===== config.mk =====
export PLATFORM = asap7
export DESIGN_NAME = param_delay_line
export DESIGN_NICKNAME = d
export VERILOG_FILES = /design/src/rtl/param_delay_line.sv
export SDC_FILE = /design/constraint.sdc
export NUM_CORES = 2
export LEC_CHECK = 0
export BUFFER_PORTS_ARGS = -buffer_cell BUFx4_ASAP7_75t_R
export CAP_MARGIN = 30
export CORE_ASPECT_RATIO = 1.1
export CORE_MARGIN = 2.5
export CORE_UTILIZATION = 40
export CORNER = TC
export CTS_BUF_LIST = BUFx4_ASAP7_75t_R BUFx8_ASAP7_75t_R
export DETAILED_ROUTE_END_ITERATION = 10
export PLACE_DENSITY = 0.6
export SYNTH_ARGS = -nofsm -noshare
export SYNTH_HDL_FRONTEND = slang
export SYNTH_SLANG_ARGS = --single-unit

===== constraint.sdc =====
# times in ps, capacitances in fF
create_clock -name clk -period 1440 [get_ports clk]
set_clock_uncertainty 20 [all_clocks]
set_input_delay 216 -clock clk [delete_from_list [all_inputs] [get_ports clk]]
set_output_delay 216 -clock clk [all_outputs]
set_load 1 [all_outputs]

===== src/rtl/param_delay_line.sv =====
// Runtime-programmable delay line built on a circular register buffer.
// Delays one WIDTH-bit stream by 1..MAX_DEPTH accepted samples, with flush and sticky range error.
module param_delay_line #(
  parameter int WIDTH     = 8,
  parameter int MAX_DEPTH = 90,
  localparam int DW       = $clog2(MAX_DEPTH + 1)
) (
  input  logic             clk,
  input  logic             rst,
  input  logic             en,
  input  logic [WIDTH-1:0] din,
  input  logic [DW-1:0]    delay_sel,
  input  logic             flush,
  output logic [WIDTH-1:0] dout,
  output logic             dout_valid,
  output logic             cfg_err
);

  localparam int AW = (MAX_DEPTH > 1) ? $clog2(MAX_DEPTH) : 1;

  logic [WIDTH-1:0] mem_q [MAX_DEPTH];
  logic [AW-1:0]    wptr_q, wptr_d, wptrInc;
  logic [DW-1:0]    fill_q, fill_d, fillInc;
  logic [DW-1:0]    delay_q;
  logic [WIDTH-1:0] dout_q, dout_d;
  logic             valid_q, valid_d;
  logic             cfgErr_q, cfgErr_d;

  logic [DW-1:0]    deff;
  logic             rangeErr;
  logic [DW:0]      rdSum;
  logic [AW-1:0]    rdAddr;
  logic [WIDTH-1:0] rdData;
  logic             memWe;

  // Clamp the requested delay into 1..MAX_DEPTH and flag anything outside it.
  always_comb begin
    deff     = delay_sel;
    rangeErr = 1'b0;
    if (delay_sel == '0) begin
      deff     = DW'(1);
      rangeErr = 1'b1;
    end else if (delay_sel > DW'(MAX_DEPTH)) begin
      deff     = DW'(MAX_DEPTH);
      rangeErr = 1'b1;
    end
  end

  // Oldest sample still inside the window sits D-1 slots behind the write pointer.
  always_comb begin
    rdSum = (DW+1)'(wptr_q) + (DW+1)'(MAX_DEPTH) + (DW+1)'(1) - {1'b0, deff};
    if (rdSum >= (DW+1)'(MAX_DEPTH)) begin
      rdSum = rdSum - (DW+1)'(MAX_DEPTH);
    end
    rdAddr = AW'(rdSum);
    rdData = (deff == DW'(1)) ? din : mem_q[rdAddr];
  end

  assign wptrInc = (wptr_q == AW'(MAX_DEPTH - 1)) ? '0 : wptr_q + AW'(1);
  assign fillInc = (fill_q == DW'(MAX_DEPTH)) ? fill_q : fill_q + DW'(1);

  always_comb begin
    wptr_d   = wptr_q;
    fill_d   = fill_q;
    dout_d   = dout_q;
    valid_d  = valid_q;
    cfgErr_d = cfgErr_q | rangeErr;
    memWe    = 1'b0;
    if (flush) begin
      fill_d  = '0;
      dout_d  = '0;
      valid_d = 1'b0;
    end else if (deff != delay_q) begin
      // A new delay restarts fill; stored history is reused once refilled.
      if (en) begin
        memWe   = 1'b1;
        wptr_d  = wptrInc;
        fill_d  = DW'(1);
        dout_d  = rdData;
        valid_d = (DW'(1) >= deff);
      end else begin
        fill_d  = '0;
        valid_d = 1'b0;
      end
    end else if (en) begin
      memWe   = 1'b1;
      wptr_d  = wptrInc;
      fill_d  = fillInc;
      dout_d  = rdData;
      valid_d = (fillInc >= deff);
    end
  end

  always_ff @(posedge clk) begin
    if (rst) begin
      for (int i = 0; i < MAX_DEPTH; i++) begin
        mem_q[i] <= '0;
      end
      wptr_q   <= '0;
      fill_q   <= '0;
      dout_q   <= '0;
      valid_q  <= 1'b0;
      cfgErr_q <= 1'b0;
      delay_q  <= deff;
    end else begin
      if (memWe) begin
        mem_q[wptr_q] <= din;
      end
      wptr_q   <= wptr_d;
      fill_q   <= fill_d;
      dout_q   <= dout_d;
      valid_q  <= valid_d;
      cfgErr_q <= cfgErr_d;
      delay_q  <= deff;
    end
  end

  assign dout       = dout_q;
  assign dout_valid = valid_q;
  assign cfg_err    = cfgErr_q;

endmodule


==> metrics.log <==
[metrics] WP data required: 1509 ps
[metrics] total vias in the final route: 55,040
[metrics] Max rail drop VDD: 0.0009079 V
[metrics] Setup Fix Bufs, Post-CTS: 0
[metrics] maximum clock insertion buffer count: 3
[metrics] final weighted congestion of routability-driven global placement: 0.5965
[metrics] post-detailed-route via-to-cell ratio: 8.884
[metrics] result of the run: finished with violations
[metrics] Worst Setup EP: dout[6]$_SDFFE_PP0P_
[metrics] launch point of the worst path: delay_sel[3]
[metrics] antenna diode instance count: 0
[metrics] number of global-route vias before repair: 46,350
[metrics] TritonCTS clock tree: built
[metrics] residual antenna-violating net count after detailed routing: 0
[metrics] first-pass GRT wire length: 28,620 um
[metrics] worst hold start: mem_q[114][5]$_DFFE_PP_
[metrics] Power per Cell Area: 2665 nW/um^2
[metrics] hold slack: 44.98 ps
[metrics] Hold Buf Count CTS: 0
[metrics] syn nets: 6,069
[metrics] most instantiated cells after synthesis: DFFHQNx1 (1,055), OA21x2 (1,044), OAI21x1 (754)
[metrics] Die Ht: 51.66 um
[metrics] DPL Wire Length: 11,720 um
[metrics] cell count after placement: 5,950
[metrics] remaining global-route overflow: 0
[metrics] top cell type's share of synthesized area: 38.85%
[metrics] Setup CP Type: in -> reg
[metrics] Routed WL per cell: 3.156 um
[metrics] slack of the worst reg-to-reg path: 387 ps
[metrics] count of TritonRoute iterations in the first routing pass: 4
[metrics] count of port buffers added during placement: 28
[metrics] Ys Warns: 1
[metrics] Tightest Pin Transition: 343.5 ps
[metrics] area inside the core boundary: 1966 sq um
[metrics] total wire length after detailed routing: 19,550 um
[metrics] RSZ-0062 raised after global routing: false
[metrics] Relative slew margins: -7.344%
[metrics] final period demand of the worst path: 1177 ps
[metrics] maximum number of pins on one net before global-route repair: 193
[metrics] final cell count without fillers: 6,195
[metrics] instance count of the mapped netlist: 6,049
[metrics] share of the yosys chip area belonging to registers: 38.85%
[metrics] Max Fclk: 849.8 MHz
[metrics] number of nets in the finished design: 5,680
[metrics] fraction of the cycle the final worst path needs: 81.72%
[metrics] area leader, netlist: DFFHQNx1
[metrics] count of maximum capacitance violations: 0
[metrics] initial cell density of the core: 40.27%
[metrics] total count of max-transition violations in the final report: 147
[metrics] root buffer cell: BUFx8
[metrics] Filler Cells Inserted: 9,293
[metrics] endpoint kind of the worst setup timing path: flip-flop
[metrics] highest fanout seen on the critical path: 121
[metrics] Finish-stage setup viols: 0
[metrics] share of synthesized flip-flops with an asynchronous set or reset: 0%
[metrics] fraction of final layout cells sized beyond drive strength 1: 41.12%
[metrics] die area: 2450 sq um
[metrics] Critical R2R Capture: dout[6]$_SDFFE_PP0P_
[metrics] number of placed I/O pins: 29
[metrics] number of sinks handled by clock tree synthesis: 1,055
[metrics] DRC: 0
[metrics] Iter 0 DRT Violations: 1,014
[metrics] number of H-tree branching levels: 4
[metrics] ys flop type: DFFHQNx1
[metrics] leading cell type by number of instances after synthesis: DFFHQNx1
[metrics] Sum Neg Setup Slack: 0 ps
[metrics] clock-pin slew on the worst setup and hold paths: 16 ps
[metrics] Post-CTS Resized: 0
[metrics] number of unique standard cell types used by synthesis: 46
[metrics] post-synthesis area per instance: 0.1309 sq um
[metrics] synthesis-stage register bit count: 1,055
[metrics] Area growth syn-to-layout: 1.722%
[metrics] overall routing resource usage: 9.235%
[metrics] violations in the final reports: max-slew violations
[metrics] Cell Area, Synth: 791.8 sq um
[metrics] launch point of the worst reg-to-reg path: wptr_q[1]$_SDFFE_PP0P_
[metrics] kind of launch point of the worst setup path: input port
[metrics] clock latency reported for the late side of the worst-skew pair: 110 ps
[metrics] cell row count: 172
[metrics] most area-consuming cells after synthesis: DFFHQNx1 (39%), OA21x2 (13%), OAI21x1 (11%)
[metrics] number of buffers created by CTS: 137
[metrics] Critical Path AT: 1246 ps
[metrics] reported leakage power: 833.6 nW
[metrics] Tightest Hold Check Type: reg -> reg
[metrics] logic depth of the worst register-to-register path: 16
[metrics] x dimension of the die: 47.42 um
[metrics] final-report hold violation count: 0
==> layout by cell type (no fill, tap or decap), types with 18 or more instances in the layout <==
| cell type | n |
|---|---|
| AND2x2 | 544 |
| AND3x1 | 49 |
| AND4x1 | 76 |
| AO21x1 | 431 |
| AOI21x1 | 127 |
| BUFx3 | 25 |
| BUFx4 | 76 |
| BUFx6f | 19 |
| BUFx8 | 165 |
| DFFHQNx1 | 1055 |
| INVx1 | 30 |
| NAND2x1 | 457 |
| OA211x2 | 176 |
| OA21x2 | 1044 |
| OAI21x1 | 754 |
| OR2x2 | 211 |
| OR3x1 | 301 |
| OR4x1 | 41 |
| XNOR2x2 | 18 |
==> power breakdown <==
| group | switching [W] | internal [W] | total (W) |
|---|---|---|---|
| registers | 0.00000217 | 0.000874 | 0.000877 |
| clock network | 0.000331 | 0.000453 | 0.000783 |
| logic | 0.000265 | 0.000221 | 0.000487 |
==> worst min-delay path by stage <==
stage / cells after the start / slack [ps] / end
6_report: 2 / 45 / mem_q[114][5]$_DFFE_PP_
5_1_grt: 2 / 46 / mem_q[126][2]$_DFFE_PP_
4_1_cts: 2 / 45 / mem_q[114][5]$_DFFE_PP_
3_5_place_dp: 2 / 45 / mem_q[124][4]$_DFFE_PP_
3_3_place_gp: 2 / 45 / mem_q[122][5]$_DFFE_PP_
2_1_floorplan: 2 / 44 / mem_q[100][0]$_DFFE_PP_
==> critical path, stage by stage <==
cell and delay, ps:
BUFx4 29, OR4x1 47, OR3x1 40, OAI21x1 23, NOR2x1 26, FAx1 73, BUFx3 46, INVx1 91
AO211x2 55, AND4x1 56, AOI21x1 26, OA211x2 65, XNOR2x2 100, BUFx10 74, OR2x2 47, AO33x2 40
OA21x2 27, AO221x1 37, OA21x2 28, OAI21x1 8
==> state kept, by name (all words and copies together), names as in the netlist <==
register    flops
delay_q         7
fill_q          7
cfg_err         1
wptr_q          7
mem_q        1024
dout_valid      1
dout            8
==> stage by stage <==
step / util [%] / setup slack, ps / power [W] / instance area (sq um)
finish: 40.97 / 263.2 / 0.002147 / 805.4
global route: 40.97 / 258.7 / 0.002201 / 805.4
CTS: 40.92 / 329.8 / 0.002147 / 804.6
detailed placement: 39.07 / 204.1 / 0.001383 / 768.2
global placement: 39.07 / 226.4 / 0.001380 / 768.1
floorplan: - / 500.6 / 0.001322 / 791.8
==> logic make-up after synthesis <==
logic type               Yosys count  share of synthesized area (%)
XOR/XNOR                          25                         0.5101
buffers and inverters            641                          5.931
adder cells (fa/ha/maj)            6                         0.1086
AO/OA/AOI/OAI                   2612                          35.36
AND/OR/NAND/NOR                 1710                          19.24
flip-flops                      1055                          38.85
==> area by class of cell <==
| cell class | count | area (sq um) | area share [%] |
|---|---|---|---|
| clock buffers | 214 | 33.87 | 4.205 |
| repair buffers | 81 | 10.25 | 1.273 |
| well taps | 431 | 12.57 | 1.560 |
| clock inverters | 29 | 2.464 | 0.3059 |
| inverters | 32 | 1.443 | 0.1792 |
| multi-input cells | 4353 | 437.2 | 54.28 |
| flip-flops and latches | 1055 | 307.6 | 38.19 |
==> metal layers <==
metal / track usage, % / wire [um] / up-vias
M2: 23.10 / 8200 / 31640
M3: 18.02 / 9314 / 2754
M6: 0 / 0 / 8
M7: 0.2634 / 64 / -
M1: - / - / 20360
M5: 1.530 / 364 / 8
M4: 1.990 / 1609 / 271
Note: power is estimated with default switching activity, not from simulation.
